This run uses the IHP SG13G2 PDK with a modified .lib file. The gates' delay, capacitance and power values were changed, so the results differ from those of the original IHP SG13G2. The other PDK files (.lef, .gds, wire RC) are unchanged.

**src/rtl/uart_rx.sv**
```systemverilog
// Oversampling UART receiver: 1 start bit, DATA_BITS data bits LSB first, 1 stop bit.
// The start bit is checked at its middle; each later bit is sampled one bit period after that.
module uart_rx #(
  parameter int DATA_BITS  = 8,
  parameter int OVERSAMPLE = 16
) (
  input  logic                 clock,
  input  logic                 reset,
  input  logic                 sample_tick,
  input  logic                 rx,
  output logic [DATA_BITS-1:0] rx_data,
  output logic                 rx_valid,
  output logic                 frame_error,
  output logic                 busy
);

  localparam int TW = $clog2(OVERSAMPLE);
  localparam int BW = $clog2(DATA_BITS);
  localparam logic [TW-1:0] HALF_M1 = TW'(OVERSAMPLE/2 - 1);
  localparam logic [TW-1:0] FULL_M1 = TW'(OVERSAMPLE - 1);
  localparam logic [BW-1:0] LAST_BIT = BW'(DATA_BITS - 1);

  typedef enum logic [1:0] {IDLE, START, DATA, STOP} state_t;

  state_t                state, state_nxt;
  logic                  rx_meta, rx_s, rx_s_d;
  logic [TW-1:0]         tick_cnt;
  logic [BW-1:0]         bit_cnt;
  logic [DATA_BITS-1:0]  shreg;
  logic                  wrap, sample_pt;

  // Synchronizer preset high so a released reset does not look like a start edge.
  always_ff @(posedge clock or negedge reset) begin
    if (!reset) begin
      rx_meta <= 1'b1;
      rx_s    <= 1'b1;
      rx_s_d  <= 1'b1;
    end else begin
      rx_meta <= rx;
      rx_s    <= rx_meta;
      rx_s_d  <= rx_s;
    end
  end

  // START waits half a bit to reach mid start bit; later states wait a full bit.
  assign wrap      = (state == START) ? (tick_cnt == HALF_M1) : (tick_cnt == FULL_M1);
  assign sample_pt = sample_tick && wrap;

  always_ff @(posedge clock or negedge reset) begin
    if (!reset) state <= IDLE;
    else        state <= state_nxt;
  end

  always_comb begin
    state_nxt = state;
    case (state)
      IDLE:  if (rx_s_d && !rx_s) state_nxt = START;
      START: if (sample_pt) state_nxt = rx_s ? IDLE : DATA;
      DATA:  if (sample_pt && bit_cnt == LAST_BIT) state_nxt = STOP;
      STOP:  if (sample_pt) state_nxt = IDLE;
      default: state_nxt = IDLE;
    endcase
  end

  always_comb begin
    busy = (state != IDLE);
  end

  always_ff @(posedge clock or negedge reset) begin
    if (!reset) begin
      tick_cnt    <= '0;
      bit_cnt     <= '0;
      shreg       <= '0;
      rx_data     <= '0;
      rx_valid    <= 1'b0;
      frame_error <= 1'b0;
    end else begin
      rx_valid    <= 1'b0;
      frame_error <= 1'b0;
      if (state == IDLE) begin
        tick_cnt <= '0;
      end else if (sample_tick) begin
        tick_cnt <= wrap ? '0 : tick_cnt + 1'b1;
      end
      if (sample_pt) begin
        case (state)
          START: bit_cnt <= '0;
          DATA: begin
            shreg   <= {rx_s, shreg[DATA_BITS-1:1]};
            bit_cnt <= (bit_cnt == LAST_BIT) ? '0 : bit_cnt + 1'b1;
          end
          STOP: begin
            if (rx_s) begin
              rx_data  <= shreg;
              rx_valid <= 1'b1;
            end else begin
              frame_error <= 1'b1;
            end
          end
          default: ;
        endcase
      end
    end
  end

endmodule
```
**config.mk**
```make
export PLATFORM = ihp-sg13g2
export DESIGN_NAME = uart_rx
export DESIGN_NICKNAME = d
export VERILOG_FILES = /design/src/rtl/uart_rx.sv
export SDC_FILE = /design/constraint.sdc
export NUM_CORES = 1
export LEC_CHECK = 0
export BUFFER_PORTS_ARGS = -buffer_cell sg13g2_buf_2
export CORE_UTILIZATION = 50
export CTS_BUF_LIST = sg13g2_buf_4 sg13g2_buf_8
export DETAILED_ROUTE_END_ITERATION = 16
export GPL_ROUTABILITY_DRIVEN = 0
export LIB_FILES = /design/modified/sg13g2_stdcell_typ_1p20V_25C.lib
export MAX_ROUTING_LAYER = Metal4
export PLACE_DENSITY_LB_ADDON = 0.12
export SLEW_MARGIN = 10
export SYNTH_ARGS = -nofsm -noshare
export SYNTH_HDL_FRONTEND = slang
export SYNTH_SLANG_ARGS = --single-unit
```
**constraint.sdc**
```tcl
create_clock -name clock -period 1.7 [get_ports clock]
set_input_delay 0 -clock clock [delete_from_list [all_inputs] [get_ports clock]]
set_output_delay 0 -clock clock [all_outputs]
set_load 0.02 [all_outputs]
```
**ihp-sg13g2_excerpts/config.mk**
```make
# Some lines of ihp-sg13g2/config.mk
# The design's config.mk overrides what is set with ?=.
export DONT_USE_CELLS += \
sg13g2_lgcp_1 \
sg13g2_sighold \
sg13g2_slgcp_1 \
sg13g2_dfrbp_2
export IO_PLACER_V ?= Metal2
export IO_PLACER_H ?= Metal3
export CORE_MARGIN ?= 17.5
export PLACE_DENSITY ?= 0.65
export MIN_ROUTING_LAYER    ?= Metal2
export MAX_ROUTING_LAYER    ?= Metal5
```
**ihp-sg13g2_excerpts/tech.lef**
```lef
# Some lines of ihp-sg13g2/lef/sg13g2_tech.lef
LAYER Metal2
  TYPE ROUTING ;
  DIRECTION VERTICAL ;
  PITCH 0.48 ;
  WIDTH 0.20 ;
END Metal2
LAYER Metal3
  TYPE ROUTING ;
  DIRECTION HORIZONTAL ;
  PITCH 0.42 ;
  WIDTH 0.20 ;
END Metal3
LAYER Metal4
  TYPE ROUTING ;
  DIRECTION VERTICAL ;
  PITCH 0.48 ;
  WIDTH 0.20 ;
END Metal4
LAYER Metal5
  TYPE ROUTING ;
  DIRECTION HORIZONTAL ;
  PITCH 0.42 ;
  WIDTH 0.20 ;
END Metal5
# Some lines of ihp-sg13g2/lef/sg13g2_stdcell.lef
SITE CoreSite
  CLASS CORE ;
  SIZE 0.48 BY 3.78 ;
END CoreSite
```
**ihp-sg13g2_excerpts/setRC.tcl**
```tcl
# Some lines of ihp-sg13g2/setRC.tcl
# kohm/um and pF/um, for estimates until the routed wires are extracted.
set_layer_rc -layer Metal2 -resistance 2.53519E-03 -capacitance 1.69121E-04
set_layer_rc -layer Metal3 -resistance 1.54329E-03 -capacitance 1.82832E-04
set_layer_rc -layer Metal4 -resistance 6.31424E-04 -capacitance 1.66454E-04
set_layer_rc -layer Metal5 -resistance 6.84051E-04 -capacitance 8.57431E-05
set_wire_rc -signal -resistance 2.07259E-03 -capacitance 1.73072E-04
set_wire_rc -clock -resistance 2.48603E-03 -capacitance 1.44812E-04
```
**ihp-sg13g2_excerpts/modified/cells.lib**
```liberty
/* modified .lib: these are not the original PDK's values */
/* An excerpt, not the whole library; the values are the modified ones that the flow read. It holds,
   for a selection of cell families, the type with the most instances after synthesis of the first
   run. It also covers part of the worst setup path after synthesis of the first run. Some of that
   path's arcs have their delay table, with only the index points near the path's slews and loads.
   Where several tables fit an arc's edges, the slowest sets its delay; tables that set no delay on
   this path are left out. Further tables are examples, with their first few index points only.
   Other cells, attributes and tables are omitted. */
/* /design/modified/sg13g2_stdcell_typ_1p20V_25C.lib (modified) */
library (sg13g2_stdcell_typ_1p20V_25C) {
  delay_model : table_lookup;
  capacitive_load_unit (1,pf);
  leakage_power_unit : "1pW";
  time_unit : "1ns";
  voltage_unit : "1V";
  nom_voltage : 1.2;
  power_lut_template (POWER_7x7ds1) {
    variable_1 : input_transition_time;
    variable_2 : total_output_net_capacitance;
  }
  lu_table_template (TIMING_DELAY_7x7ds1) {
    variable_1 : input_net_transition;
    variable_2 : total_output_net_capacitance;
  }
  power_lut_template (passive_POWER_7x1ds1) {
    variable_1 : input_transition_time;
  }
  cell (sg13g2_a21oi_1) {
    area : 9.072;
    cell_leakage_power : 74.41;
    pin (Y) {
      direction : "output";
      function : "!((A1*A2)+B1)";
      max_capacitance : 0.3;
    }
    pin (A1) {
      direction : "input";
      capacitance : 0.00322489;
    }
    pin (A2) {
      direction : "input";
      capacitance : 0.00326295;
    }
    pin (B1) {
      direction : "input";
      capacitance : 0.00307977;
    }
  }
  cell (sg13g2_a221oi_1) {
    area : 14.5152;
    pin (Y) {
      direction : "output";
      function : "!((A1*A2)+(B1*B2)+C1)";
      max_capacitance : 0.3;
      timing () {
        related_pin : "B1";
        timing_sense : negative_unate;
        timing_type : combinational;
        when : "(A1 * !A2 * B2 * !C1)";
        cell_fall (TIMING_DELAY_7x7ds1) {
          index_1 ("0.0186, 0.0966");
          index_2 ("0.001, 0.0234");
          values ( \
            "0.0813437, 0.250167", \
            "0.137479, 0.325503" \
          );
        }
      }
    }
    pin (A1) {
      direction : "input";
      capacitance : 0.00317421;
    }
    pin (A2) {
      direction : "input";
      capacitance : 0.00321264;
    }
    pin (B1) {
      direction : "input";
      capacitance : 0.00312925;
    }
    pin (B2) {
      direction : "input";
      capacitance : 0.00323203;
    }
    pin (C1) {
      direction : "input";
      capacitance : 0.00305581;
    }
  }
  cell (sg13g2_and4_1) {
    area : 14.5152;
    cell_leakage_power : 214.192;
    pin (X) {
      direction : "output";
      function : "(A*B*C*D)";
      max_capacitance : 0.3;
      timing () {
        related_pin : "B";
        timing_sense : positive_unate;
        timing_type : combinational;
        cell_rise (TIMING_DELAY_7x7ds1) {
          index_1 ("0.0186, 0.0966, 0.174");
          index_2 ("0.001, 0.0234, 0.039");
          values ( \
            "0.262821, 0.434242, 0.526872", \
            "0.323515, 0.495523, 0.589125", \
            "0.371954, 0.546971, 0.640955" \
          );
        }
      }
    }
    pin (A) {
      direction : "input";
      capacitance : 0.00239347;
    }
    pin (B) {
      direction : "input";
      capacitance : 0.00252075;
    }
    pin (C) {
      direction : "input";
      capacitance : 0.0025161;
    }
    pin (D) {
      direction : "input";
      capacitance : 0.00252414;
    }
  }
  cell (sg13g2_buf_4) {
    area : 14.5152;
    pin (X) {
      direction : "output";
      function : "A";
      max_capacitance : 1.2;
      timing () {
        related_pin : "A";
        timing_sense : positive_unate;
        timing_type : combinational;
        cell_rise (TIMING_DELAY_7x7ds1) {
          index_1 ("0.0186, 0.0966");
          index_2 ("0.001, 0.0936, 0.156");
          values ( \
            "0.109837, 0.227032, 0.295266", \
            "0.174471, 0.293499, 0.361378" \
          );
        }
      }
    }
    pin (A) {
      direction : "input";
      capacitance : 0.00285066;
    }
  }
  cell (sg13g2_buf_8) {
    area : 23.5872;
    cell_leakage_power : 983.62;
    pin (X) {
      direction : "output";
      function : "A";
      max_capacitance : 2.4;
      internal_power () {
        related_pin : "A";
        rise_power (POWER_7x7ds1) {
          index_1 ("0.0186, 0.0966, 0.174");
          index_2 ("0.001, 0.1872");
          values ( \
            "0.0391204, 0.0435945", \
            "0.0383497, 0.0414457", \
            "0.0388313, 0.0407977" \
          );
        }
      }
    }
    pin (A) {
      direction : "input";
      capacitance : 0.00659565;
    }
  }
  cell (sg13g2_dfrbpq_1) {
    area : 48.9888;
    cell_leakage_power : 367.572;
    pin (Q) {
      direction : "output";
      function : "IQ";
      max_capacitance : 0.3;
      timing () {
        related_pin : "CLK";
        timing_sense : non_unate;
        timing_type : rising_edge;
        cell_rise (TIMING_DELAY_7x7ds1) {
          index_1 ("0.0186, 0.0966, 0.174");
          index_2 ("0.001, 0.0234, 0.039");
          values ( \
            "0.296993, 0.420956, 0.503257", \
            "0.368378, 0.493434, 0.575955", \
            "0.417149, 0.541975, 0.624475" \
          );
        }
      }
    }
    pin (CLK) {
      direction : "input";
      capacitance : 0.00271429;
      internal_power () {
        rise_power (passive_POWER_7x1ds1) {
          index_1 ("0.0186, 0.0966, 0.174");
          values ( \
            "0.0104945, 0.0101275, 0.0101526" \
          );
        }
      }
    }
    pin (D) {
      direction : "input";
      capacitance : 0.00139123;
    }
    pin (RESET_B) {
      direction : "input";
      capacitance : 0.00498493;
    }
    ff (IQ,IQN) {
      clear : "RESET_B'";
      clocked_on : "CLK";
      next_state : "D";
    }
  }
  cell (sg13g2_inv_1) {
    area : 5.4432;
    cell_leakage_power : 71.1936;
    pin (Y) {
      direction : "output";
      function : "!(A)";
      max_capacitance : 0.3;
      timing () {
        related_pin : "A";
        timing_sense : negative_unate;
        timing_type : combinational;
        cell_rise (TIMING_DELAY_7x7ds1) {
          index_1 ("0.0186, 0.0966, 0.174");
          index_2 ("0.001, 0.0234, 0.039");
          values ( \
            "0.0320809, 0.132439, 0.199894", \
            "0.0621401, 0.198711, 0.268854", \
            "0.0771565, 0.251207, 0.32953" \
          );
        }
      }
    }
    pin (A) {
      direction : "input";
      capacitance : 0.00309685;
    }
  }
  cell (sg13g2_mux2_1) {
    area : 18.144;
    cell_leakage_power : 300.534;
    pin (X) {
      direction : "output";
      function : "(!S*A0)+(S*A1)";
      max_capacitance : 0.3;
      timing () {
        related_pin : "A0";
        timing_sense : positive_unate;
        timing_type : combinational;
        cell_rise (TIMING_DELAY_7x7ds1) {
          index_1 ("0.0186, 0.0966, 0.174");
          index_2 ("0.001, 0.0234");
          values ( \
            "0.109645, 0.207655", \
            "0.158932, 0.257404", \
            "0.192472, 0.292183" \
          );
        }
      }
      internal_power () {
        related_pin : "S";
        rise_power (POWER_7x7ds1) {
          index_1 ("0.0186, 0.0966, 0.174");
          index_2 ("0.001, 0.0234");
          values ( \
            "0.0112552, 0.0117271", \
            "0.0111419, 0.0115899", \
            "0.0111032, 0.0114635" \
          );
        }
      }
    }
    pin (A0) {
      direction : "input";
      capacitance : 0.00297519;
    }
    pin (A1) {
      direction : "input";
      capacitance : 0.00308653;
    }
    pin (S) {
      direction : "input";
      capacitance : 0.00540383;
    }
  }
  cell (sg13g2_nand3_1) {
    area : 9.072;
    cell_leakage_power : 109.853;
    pin (Y) {
      direction : "output";
      function : "!(A*B*C)";
      max_capacitance : 0.3;
      timing () {
        related_pin : "A";
        timing_sense : negative_unate;
        timing_type : combinational;
        cell_rise (TIMING_DELAY_7x7ds1) {
          index_1 ("0.0186, 0.0966, 0.174");
          index_2 ("0.001, 0.0234, 0.039");
          values ( \
            "0.0471382, 0.164472, 0.244032", \
            "0.0907013, 0.243557, 0.325674", \
            "0.112318, 0.306402, 0.397983" \
          );
        }
      }
    }
    pin (A) {
      direction : "input";
      capacitance : 0.00296616;
    }
    pin (B) {
      direction : "input";
      capacitance : 0.00309977;
    }
    pin (C) {
      direction : "input";
      capacitance : 0.00306855;
    }
  }
  cell (sg13g2_nor2_1) {
    area : 7.2576;
    cell_leakage_power : 76.2896;
    pin (Y) {
      direction : "output";
      function : "!(A+B)";
      max_capacitance : 0.3;
      timing () {
        related_pin : "A";
        timing_sense : negative_unate;
        timing_type : combinational;
        cell_rise (TIMING_DELAY_7x7ds1) {
          index_1 ("0.0186, 0.0966");
          index_2 ("0.001, 0.0234, 0.039");
          values ( \
            "0.0478206, 0.197125, 0.299473", \
            "0.0747961, 0.232606, 0.335298" \
          );
        }
      }
    }
    pin (A) {
      direction : "input";
      capacitance : 0.00255417;
    }
    pin (B) {
      direction : "input";
      capacitance : 0.00245201;
    }
  }
  cell (sg13g2_o21ai_1) {
    area : 9.072;
    cell_leakage_power : 145.636;
    pin (Y) {
      direction : "output";
      function : "!((A1+A2)*B1)";
      max_capacitance : 0.3;
      timing () {
        related_pin : "A1";
        timing_sense : negative_unate;
        timing_type : combinational;
        cell_rise (TIMING_DELAY_7x7ds1) {
          index_1 ("0.0186, 0.0966, 0.174");
          index_2 ("0.001, 0.0234, 0.039");
          values ( \
            "0.0808782, 0.270589, 0.400491", \
            "0.115371, 0.309799, 0.440043", \
            "0.1378, 0.343356, 0.474077" \
          );
        }
      }
    }
    pin (A1) {
      direction : "input";
      capacitance : 0.00330412;
    }
    pin (A2) {
      direction : "input";
      capacitance : 0.00327379;
    }
    pin (B1) {
      direction : "input";
      capacitance : 0.00314544;
    }
  }
  cell (sg13g2_or3_1) {
    area : 12.7008;
    cell_leakage_power : 85.3461;
    pin (X) {
      direction : "output";
      function : "(A+B+C)";
      max_capacitance : 0.3;
      timing () {
        related_pin : "A";
        timing_sense : positive_unate;
        timing_type : combinational;
        cell_rise (TIMING_DELAY_7x7ds1) {
          index_1 ("0.0186, 0.0966");
          index_2 ("0.001, 0.0234, 0.039");
          values ( \
            "0.0890878, 0.182432, 0.242752", \
            "0.14551, 0.239398, 0.299663" \
          );
        }
      }
    }
    pin (A) {
      direction : "input";
      capacitance : 0.00254235;
    }
    pin (B) {
      direction : "input";
      capacitance : 0.00247708;
    }
    pin (C) {
      direction : "input";
      capacitance : 0.00235502;
    }
  }
  cell (sg13g2_xnor2_1) {
    area : 14.5152;
    cell_leakage_power : 192.819;
    pin (Y) {
      direction : "output";
      function : "!(A^B)";
      max_capacitance : 0.3;
      timing () {
        related_pin : "A";
        timing_sense : non_unate;
        timing_type : combinational;
        cell_rise (TIMING_DELAY_7x7ds1) {
          index_1 ("0.0186, 0.0966");
          index_2 ("0.001, 0.0234");
          values ( \
            "0.102809, 0.352324", \
            "0.154862, 0.413122" \
          );
        }
      }
    }
    pin (A) {
      direction : "input";
      capacitance : 0.00477852;
    }
    pin (B) {
      direction : "input";
      capacitance : 0.00432506;
    }
  }
}
```
# results with the modified .lib
After elaboration in Yosys (flattened, before gate mapping)
Cells that the tools add are included.
- register bits after elaboration: 30
- input bits: 4
- logic and storage cells: 52
- $add $sub $neg: 2
- eq/ne operators: 10
- muxes and demuxes: 18
- reduce and logical (&&, ||, !) cells: 12
- operators by type and width (cell ; number):
    $mux W4 ; 3
    $mux W2 ; 5
    $ne A2 B2 Y1 const B ; 4
    $pmux W2 S4 ; 1
    $mux W1 ; 7
    $pmux W3 S2 ; 1
    $reduce_bool A2 Y1 ; 3
    $add A4 B1 Y4 const B ; 1
    $eq A2 B2 Y1 const B ; 2
    $eq A4 B3 Y1 const B ; 1
    $eq A4 B4 Y1 const B ; 1
    $reduce_and A2 Y1 ; 2
    $reduce_and A4 Y1 ; 1
    $add A3 B1 Y3 const B ; 1
    $eq A3 B3 Y1 const B ; 1
    $logic_and A1 B1 Y1 ; 3
    $mux W3 ; 1
    $reduce_and A3 Y1 ; 1
    $eq A2 B1 Y1 const B ; 1
    $logic_not A2 Y1 ; 1
    $logic_not A1 Y1 ; 1

Logic depth before layout (Yosys ltp)
Gate-level depths: netlist of the first run.
- word-level depth: 6
- mapped depth: 5

Worst setup path before layout of the first run
No wires, ideal clock.
- kind: reg-to-reg
- from: register tick_cnt[0]
- to: register bit_cnt[1]
- library setup time: 0.320 ns
- arrival time: 1.317 ns
- slack: 0.063 ns
- stages on the path, launching flop included: 5
- clock period less this slack: 1.637 ns
- cells stage by stage: dfrbpq_1 and4_1 buf_4 and3_1 a221oi_1
- word-level cells in the longest chain between the ends: 4
- ends and longest elaborated chain (what ; RTL line ; source):
    from (decl) ; 27 ; logic [TW-1:0] tick_cnt;
    from (signal assigned) ; 83 ; tick_cnt <= wrap ? '0 : tick_cnt + 1'b1;
    $eq A4 B4 Y1 or $eq A4 B3 Y1 (tied branches) ; 46 ; assign wrap = (state == START) ? (tick_cnt == HALF_M1) : (tick_cnt == FULL_M1);
    $mux W1 * ; 46 ;
    $logic_and A1 B1 Y1 * ; 47 ; assign sample_pt = sample_tick && wrap;
    $reduce_and A2 Y1 (no source line) * ; n/a ;
    to (signal assigned) ; 90 ; bit_cnt <= (bit_cnt == LAST_BIT) ? '0 : bit_cnt + 1'b1;
    to (decl) ; 28 ; logic [BW-1:0] bit_cnt;
Every way passes the cells marked *; elsewhere a longest branch is shown, timed or not.
A chain may end at the register's enable or synchronous reset.

Worst setup path in the final report of the first run
- from: register tick_cnt[2]
- to: register bit_cnt[0]
The elaborated chain is that of the path after synthesis.

Cells and area after synthesis of the first run, for the excerpt's cell types
- cells by type (cell ; number ; area of all instances (µm²)):
    dfrbpq_1 ; 30 ; 1469.7
    mux2_1 ; 16 ; 290.3
    nor2_1 ; 6 ; 43.5
    inv_1 ; 6 ; 32.7
    nand3_1 ; 5 ; 45.4
    a21oi_1 ; 4 ; 36.3
    o21ai_1 ; 4 ; 36.3
    buf_8 ; 3 ; 70.8
    a221oi_1 ; 2 ; 29.0
    and4_1 ; 2 ; 29.0
    buf_4 ; 2 ; 29.0
    xnor2_1 ; 2 ; 29.0
    or3_1 ; 1 ; 12.7
    other types (15) ; 20 ; 266.6
    all cells ; 103 ; 2420.3

Worst setup path after synthesis of the first run, arc by arc
No wires, ideal clock.
- kind: reg-to-reg
- clock arrival at the launching flip-flop: 0.0000 ns
- arc by arc (cell ; pins ; edges ; input transition (ns) ; fanout ; load capacitance (pF) ; cell delay (ns) ; output arrival (ns)):
    dfrbpq_1 ; CLK to Q ; rise to rise ; 0.0000 ; 5 ; 0.0168 ; 0.3672 ; 0.3672
    and4_1 ; B to X ; rise to rise ; 0.1477 ; 1 ; 0.0030 ; 0.3708 ; 0.7380
    buf_4 ; A to X ; rise to rise ; 0.0835 ; 8 ; 0.0258 ; 0.1955 ; 0.9335
    and3_1 ; B to X ; rise to rise ; 0.0697 ; 1 ; 0.0031 ; 0.2604 ; 1.1938
    a221oi_1 ; B1 to Y ; rise to fall ; 0.0722 ; 1 ; 0.0014 ; 0.1232 ; 1.3170
- arrival time: 1.3170 ns
- data required time: 1.3800 ns
- slack: 0.0630 ns

# results with the modified .lib
==> results.cfg, run 1 <==
[critical_path]
path_class = reg2reg
cp.arrival_ns = 1.72
r2r_start = tick_cnt[2]$_DFFE_PN0P_
endpoint = bit_cnt[0]$_DFFE_PN0P_
endpoint_kind = register
r2r-end = bit_cnt[0]$_DFFE_PN0P_
reg2reg_depth = 4
start_kind = register
startpoint = tick_cnt[2]$_DFFE_PN0P_
crit_required_ns = 1.71
crit_fanout = 4
rrSetupSlack_ns = -0.01

[detailed_routing]
wl_per_cell_um = 24.2
viasPerCell = 6.05
vias = 890
drc_errors = 0
drtIter0Drc = 35
drtPass1Iterations = 6
wl_um = 3550
final_antenna_net_count = 0

[synthesis]
synth_top_area_cell = dfrbpq_1
synth.avg_cell_area_sq_um = 23.5
yosysUniqueCellTypes = 28
synth_area_leaders = dfrbpq_1 (61%), mux2_1 (12%), buf_8 (2.9%)
synth_commonest_cells = dfrbpq_1 (30), mux2_1 (16), inv_1 (6), nor2_1 (6), nand3_1 (5)
syn_inst = 103
ys_ff_latch = 30
syn_area_sq_mm = 0.00242
synth_nets = 107
synth-seq-area-share_pct = 60.7
synthFlopType = dfrbpq_1
yosys.area.top_type_share_pct = 60.7
ys_warn_count = 1
yosysMostFrequentCell = dfrbpq_1

[clocking]
cts.sinks = 30
insertion_delay_ns = 0.35
clk_pin_slew_worst_paths_ns = 0.06
cts_tree = done
cts_max_path_buffers = 2
cts_max_level = 3
cts_inserted_buffers = 9
cts_root_buf = buf_4

[power]
power_leakage_nw = 116
powerDensity_mw_per_mm2 = 633
worst_ir_drop_vdd_v = 0.00496
p_total_w = 0.00179

[die]
die_y_um = 105
taps = 0
die-area_sq_mm = 0.0109
start_util_pct = 51.5
io_pins = 15
std_cell_rows = 18
die_x_um = 105
coreArea_sq_mm = 0.00470

[outcome]
status = finished with violations
violations = negative setup slack

[timing]
worst_hold_slack_ns = 0.0172
timing.final.max_slew_violations = 0
hold_viol = 0
fin_skew_ns = 0.00356
tightest_slew_ns = 0.345
setup_slack_ns = -0.0127
setup_viol = 1
fin_crit_ns = 1.71
finalCritPeriodShare_pct = 101
fmaxAchievable_ghz = 0.584
rsz0062_at_grt = true
drv_fanout = 0
relSlewSlack_pct = 86.2

[global_route]
grt_pass1_wl_um = 5840
grt_pass1_vias = 990
track_usage_pct = 7.16
grt_max_degree = 9
antenna_found_initial = 0
overflow = 0

[placement]
hpwlAfterDp_um = 2530
portBuffers = 14
place_inst = 133
pre_cts_ws_ns = -0.0449

[flow_run]
cap_violations = 0

[cells_and_area]
area_delta_synth_final_pct = 17.0
multi_input_area_sq_um = 777
fill_cells = 243
fin_util_pct = 60.2
layout-drive-gt1-share_pct = 29.9
stdcell_count = 147
register_area_sq_mm = 0.00148
antenna_cells = 0
layout.nets = 151

[min_path]
hp-class = in2reg
[layout make-up]
class                           instances  share of cell area, %
Multi-Input combinational cell         60                   27.4
Timing Repair Buffer                   40                   13.6
Clock buffer                           11                   5.64
Sequential cell                        30                   52.2
Inverter                                6                   1.15
[state kept, by name, indices dropped and copies added, names as in the netlist]
name         flops
bit_cnt          3
rx_meta          1
frame_error      1
shreg            8
state            2
rx_data          8
rx_s             1
rx_valid         1
tick_cnt         4
rx_s_d           1
[stage by stage]
step	TNS, ns	instance area, sq um
CTS	-0.0629	2780
floorplan	0	2420
detailed placement	-0.149	2570
finish	-0.0127	2830
global route	-0.893	2830
global placement	0	2570
[critical path, cell delays in order (launching register included)]
cell and delay, ns:
dfrbpq_2 0.38, and4_1 0.42, buf_2 0.22, a21oi_2 0.13, a221oi_1 0.22
[what timing repair did]
action | CTS | global route
gates resized for setup | 5 | 12
gates cloned | 0 | 0
setup buffers | 2 | 0
endpoints found under the hold margin | 1 | 0
pin swaps | 2 | 6
hold buffers | 1 | 0
setup endpoints to repair | 10 | 21
[layer usage]
metal / wire length (um) / vias up / GRT usage (%) / part of all wire, %
Metal3: 1610 / 10 / 8.35 / 45
Metal1: - / 473 / - / -
Metal2: 1910 / 407 / 12.7 / 54
Metal5: 0 / - / - / 0
Metal4: 37 / 0 / 0 / 1.0
[power by group]
| group | internal, W | switching [W] |
|---|---|---|
| clock | 0.000248 | 0.000158 |
| sequential | 0.00103 | 0.0000474 |
| combinational | 0.000152 | 0.000156 |
[cell usage in the layout, fill, tap and decap left out, types with 3 or more instances in the layout]
cell      instances
buf_8             3
dfrbpq_1         25
inv_1             6
nor2_1            6
dfrbpq_2          5
o21ai_1           4
mux2_1           16
buf_1            16
nand3_1           5
buf_4            11
buf_2            20
[logic make-up (layout without fill, tap and decap cells)]
family,count (synthesis),count (layout),share of synthesized area (%)
xor+xnor,4,4,2.40
flops,30,30,60.7
simple gates,27,27,11.6
buf+inv,13,57,7.65
mux,16,16,12.0
compound gates,13,13,5.62
[worst min path at each step]
stage,end,cells after the start,startpoint,slack [ns]
after detailed placement,rx_meta$_DFF_PN1_,2,rx,0.20
after global placement,rx_meta$_DFF_PN1_,2,rx,0.20
after CTS,tick_cnt[0]$_DFFE_PN0P_,3,sample_tick,0.004
final,tick_cnt[0]$_DFFE_PN0P_,3,sample_tick,0.02
after global routing,tick_cnt[0]$_DFFE_PN0P_,3,sample_tick,0.009
after floorplan,rx_meta$_DFF_PN1_,1,rx,0.09
No activity file was read; power rests on OpenSTA's default activity.
==> run 2, diff against run 1 <==
CORE_MARGIN = 18   (was unset)
CORE_UTILIZATION = 53   (was 50)
# results with the modified .lib
==> run 2 against run 1 <==
Compared with the run above: the flow now finishes without violations; final cell count down 1.4%; core utilization up 4.2 points; critical path depth unchanged; sequential share of layout area up 0.92 points; global-route usage down 0.32 points; flip-flop and latch count unchanged; count of clock-buffer cells in the layout unchanged; critical path type unchanged.
==> results.cfg, run 2 (synthesis results as in run 1) <==
[outcome]
status = finished clean

[timing]
relSlewSlack_pct = 85.6
setup_slack_ns = 0.0209
fmaxAchievable_ghz = 0.596
rsz0062_at_grt = true
fin_crit_ns = 1.68
worst_hold_slack_ns = 0.0285
finalCritPeriodShare_pct = 98.8
tightest_slew_ns = 0.361
drv_fanout = 0
timing.final.max_slew_violations = 0
fin_skew_ns = 0.00519
hold_viol = 0
setup_viol = 0

[die]
taps = 0
die_y_um = 104
die-area_sq_mm = 0.0107
io_pins = 15
std_cell_rows = 17
coreArea_sq_mm = 0.00432
die_x_um = 104
start_util_pct = 56.1

[global_route]
grt_use_metal2_pct = 11.7
grt_pass1_wl_um = 5610
use_metal3_pct = 8.35
track_usage_pct = 6.85
grtUsagemetal4_pct = 0
top_usage_layer = Metal2
grt_pass1_vias = 949
overflow = 0
antenna_found_initial = 0
grt_max_degree = 9

[critical_path]
crit_required_ns = 1.73
endpoint = bit_cnt[1]$_DFFE_PN0P_
startpoint = tick_cnt[2]$_DFFE_PN0P_
r2r-end = bit_cnt[1]$_DFFE_PN0P_
rrSetupSlack_ns = 0.02
start_kind = register
path_class = reg2reg
endpoint_kind = register
cp.arrival_ns = 1.71
reg2reg_depth = 4
crit_fanout = 7
r2r_start = tick_cnt[2]$_DFFE_PN0P_

[detailed_routing]
final_antenna_net_count = 0
viasPerCell = 5.95
vias = 863
drc_errors = 0
drtIter0Drc = 25
drtPass1Iterations = 4
wl_per_cell_um = 22.6
wl_um = 3280

[cells_and_area]
stdcell_count = 145
final_cell_area_sq_mm = 0.00278
multi_input_area_sq_um = 773
antenna_cells = 0
final_common_cell = dfrbpq_1
reg_top3 = rx_data x8, shreg x8, tick_cnt x4
final_cell_mix = dfrbpq_1 (25), buf_2 (21), mux2_1 (16)
area_delta_synth_final_pct = 15.0
layout-drive-gt1-share_pct = 29.7
register_area_sq_mm = 0.00148
layout.nets = 149
fill_cells = 224

[flow_run]
cap_violations = 0

[clocking]
cts_tree = done
cts.sinks = 30
cts_root_buf = buf_4
cts_inserted_buffers = 9
insertion_delay_ns = 0.34
clk_pin_slew_worst_paths_ns = 0.06
cts_max_level = 3
cts_max_path_buffers = 2

[placement]
portBuffers = 14
pre_cts_ws_ns = -0.0488
hpwlAfterDp_um = 2340
place_inst = 130
dpl-instance-area_sq_mm = 0.00255

[min_path]
hp-class = in2reg

[power]
worst_ir_drop_vdd_v = 0.00322
powerDensity_mw_per_mm2 = 640
p_total_w = 0.00178
power_leakage_nw = 96.6
[run 2: per-stage QoR]
step / utilization, % / TNS (ns)
3_5_place_dp: 59.0 / -0.248
6_report: 64.5 / 0
5_1_grt: 64.5 / -0.199
3_3_place_gp: 59.0 / -0.126
4_1_cts: 63.5 / 0
2_1_floorplan: - / 0
[run 2: cell type report]
type	count	area share [%]
clock buffer	11	5.74
inverter	6	1.17
multi-input combinational	60	27.8
sequential	30	53.1
timing repair buffer	38	12.2
[run 2: how the worst min path moves through the flow]
stage / cells after the start / to / from / slack, ns
2_1_floorplan: 1 / rx_meta$_DFF_PN1_ / rx / 0.09
3_3_place_gp: 2 / rx_meta$_DFF_PN1_ / rx / 0.19
3_5_place_dp: 2 / rx_meta$_DFF_PN1_ / rx / 0.20
4_1_cts: 3 / tick_cnt[0]$_DFFE_PN0P_ / sample_tick / 0.01
5_1_grt: 3 / tick_cnt[0]$_DFFE_PN0P_ / sample_tick / 0.06
6_report: 3 / tick_cnt[0]$_DFFE_PN0P_ / sample_tick / 0.03
[run 2: repair_timing]
item                                   in CTS  in global routing
resized for setup                           4                  9
pin swaps                                   0                  4
setup buffers                               0                  3
endpoints found under the hold margin       1                  0
hold buffers                                1                  0
setup endpoints to repair                   8                 20
[run 2: critical path, stage by stage, from the launching register on]
cell and delay, ns:
dfrbpq_2 0.38, and4_2 0.49, buf_2 0.21, a21oi_1 0.12, a221oi_1 0.18
[run 2: metal layers]
metal,wire [um],part of all wire (%),up-vias
Metal5,0,0,-
Metal1,-,-,468
Metal4,31,0.94,0
Metal2,1640,50,387
Metal3,1610,49,8
[run 2: where the power goes]
part / switching (W) / internal, W
Sequential: 0.0000450 / 0.00103
Combinational: 0.000157 / 0.000146
Clock: 0.000154 / 0.000248
Total: 0.000356 / 0.00142
==> run 3, diff against run 2 <==
ABC_AREA = 1   (was unset)
# results with the modified .lib
==> run 3 against run 2 <==
Compared with the run above: the flow now finishes with violations (negative setup slack); area after synthesis about the same; largest power group unchanged; clock power is essentially flat; via count is 25% higher; worst hold slack better by 0.065 ns; sequential power is 22% higher; non-clock buffer count increased by 7; die area about the same.
==> results.cfg, run 3 <==
[timing]
tightest_slew_ns = 0.340
drv_fanout = 0
setup_tns_ns = -0.0131
fmaxAchievable_ghz = 0.584
finalCritPeriodShare_pct = 101
fin_crit_ns = 1.71
fin_skew_ns = 0.00818
hold_viol = 0
rsz0062_at_grt = true
setup_slack_ns = -0.0131
setup_viol = 1
relSlewSlack_pct = 86.4
timing.final.max_slew_violations = 0
worst_hold_slack_ns = 0.0932

[clocking]
insertion_delay_ns = 0.33
cts_max_path_buffers = 2
cts_max_level = 3
cts.sinks = 30
cts_root_buf = buf_4
cts_inserted_buffers = 9
cts_tree = done
clk_pin_slew_worst_paths_ns = 0.06

[placement]
hpwlAfterDp_um = 2500
portBuffers = 14
place_inst = 178
dpl-instance-area_sq_mm = 0.00263

[synthesis]
synthFlopType = dfrbpq_1
yosysUniqueCellTypes = 14
yosys.area.top_type_share_pct = 60.8
synth_top_area_cell = dfrbpq_1
syn_inst = 153
synth.avg_cell_area_sq_um = 15.8
synth_area_leaders = dfrbpq_1 (61%), nor2_1 (20%), nor3_1 (4.5%)
synth-seq-area-share_pct = 60.8
syn_area_sq_mm = 0.00242
ys_warn_count = 1
synth_nets = 157
yosysMostFrequentCell = nor2_1
synth_commonest_cells = nor2_1 (67), dfrbpq_1 (30), inv_1 (18)
ys_ff_latch = 30

[outcome]
violations = negative setup slack
status = finished with violations

[cells_and_area]
final_common_cell = nor2_1
final_cell_mix = nor2_1 (47), dfrbpq_1 (28), nor2_2 (25)
reg_top3 = rx_data x8, shreg x8, tick_cnt x4
stdcell_count = 209
final_cell_area_sq_mm = 0.00307
antenna_cells = 0
layout-drive-gt1-share_pct = 31.1
layout.nets = 213
area_delta_synth_final_pct = 26.9

[critical_path]
start_kind = register
endpoint_kind = register
cp_slowest_cell = dfrbpq_1
cp.arrival_ns = 1.84
path_buf_inv = 8
r2r_start = state[0]$_DFFE_PN0P_
path_common_cell = buf_1
crit_family = buffers and inverters
path_class = reg2reg
crit_required_ns = 1.83
reg2reg_depth = 10
crit_chain = inv_2 -> buf_1 -> buf_1 -> buf_1 -> buf_1 -> buf_1 -> buf_1 -> buf_1 -> nor3_1 -> nor2_1
worst_path_largest_cell_delay_ns = 0.39
crit_fanout = 3
r2r-end = state[0]$_DFFE_PN0P_
rrSetupSlack_ns = -0.01

[global_route]
track_usage_pct = 7.08
grt_pass1_wl_um = 5900
grt_max_degree = 9
antenna_found_initial = 0
overflow = 0
grt_pass1_vias = 1076

[power]
worst_ir_drop_vdd_v = 0.00494
powerDensity_mw_per_mm2 = 754
p_total_w = 0.00231
power_leakage_nw = 86.7

[detailed_routing]
vias = 1076
drc_errors = 0
drtPass1Iterations = 4
wl_um = 3820
wl_per_cell_um = 18.3
drtIter0Drc = 35
viasPerCell = 5.15
final_antenna_net_count = 0

[die]
coreArea_sq_mm = 0.00432
io_pins = 15
start_util_pct = 56.0
die_x_um = 104
taps = 0
std_cell_rows = 17
die_y_um = 104
die-area_sq_mm = 0.0107

[flow_run]
cap_violations = 0

[min_path]
hp-class = in2async
[run 3: changes by cell type after synthesis, sizes merged, moves of 3 or more]
cell / previous run / this run
inv: 6 / 21
nor2b: 2 / 8
buf: 7 / 0
mux2: 16 / 0
o21ai: 4 / 1
nand2: 2 / 6
nand3: 5 / 0
nor3: 1 / 13
nor2: 6 / 72
a21oi: 4 / 1
[run 3: area by class of cell]
| type | count | area (sq um) |
|---|---|---|
| Timing Repair Buffer | 45 | 408 |
| Multi-Input combinational cell | 102 | 898 |
| Clock buffer | 11 | 160 |
| Fill cell | 198 | 1250 |
| Sequential cell | 30 | 1470 |
| Inverter | 21 | 129 |
[run 3: power breakdown]
group,internal (W),switching (W),total (W)
Sequential,0.00122,0.000105,0.00132
Clock,0.000248,0.000152,0.000400
Combinational,0.000293,0.000298,0.000592
Total,0.00176,0.000555,0.00231
[run 3: cell families (layout without fill, tap and decap cells)]
logic type	after synthesis	count (layout)	share of synthesized area (%)
AND/OR/NAND/NOR	99	99	32.6
flip-flops	30	30	60.8
buffers and inverters	21	77	5.25
AO/OA/AOI/OAI	2	2	0.750
XOR/XNOR	1	1	0.600
[run 3: worst max-delay path by stage]
stage                                     from  slack [ns]                endpoint  cells after the start
after floorplan           state[0]$_DFFE_PN0P_        0.18  rx_data[0]$_DFFE_PN0P_                      9
after global placement    state[0]$_DFFE_PN0P_        0.09  rx_data[3]$_DFFE_PN0P_                      9
after detailed placement  state[0]$_DFFE_PN0P_        0.06    shreg[2]$_DFFE_PN0P_                      9
after CTS                 state[0]$_DFFE_PN0P_       0.005    shreg[2]$_DFFE_PN0P_                      9
after global routing      state[0]$_DFFE_PN0P_       -0.13    shreg[7]$_DFFE_PN0P_                     10
final                     state[0]$_DFFE_PN0P_       -0.01    state[0]$_DFFE_PN0P_                     10
[run 3: timing repair]
action                     4_1_cts  5_1_grt
resized for setup                0       30
setup endpoints to repair        0       17
setup buffers                    0       19
hold buffers                     2        0
hold endpoints to repair         2        0
[run 3: per-layer routing]
layer   track usage (%)  wire [um]  vias to the layer above
Metal5                -          0                        -
Metal3             8.18       1600                       13
Metal2             12.7       2150                      462
Metal1                -          -                      601
Metal4                0         62                        0
[run 3: stage by stage]
step,utilization [%],setup slack (ns)
after global placement,60.8,0.0889
after detailed placement,60.8,0.0558
final,71.1,-0.0131
after CTS,65.3,0.00503
after global routing,71.1,-0.128
after floorplan,-,0.183
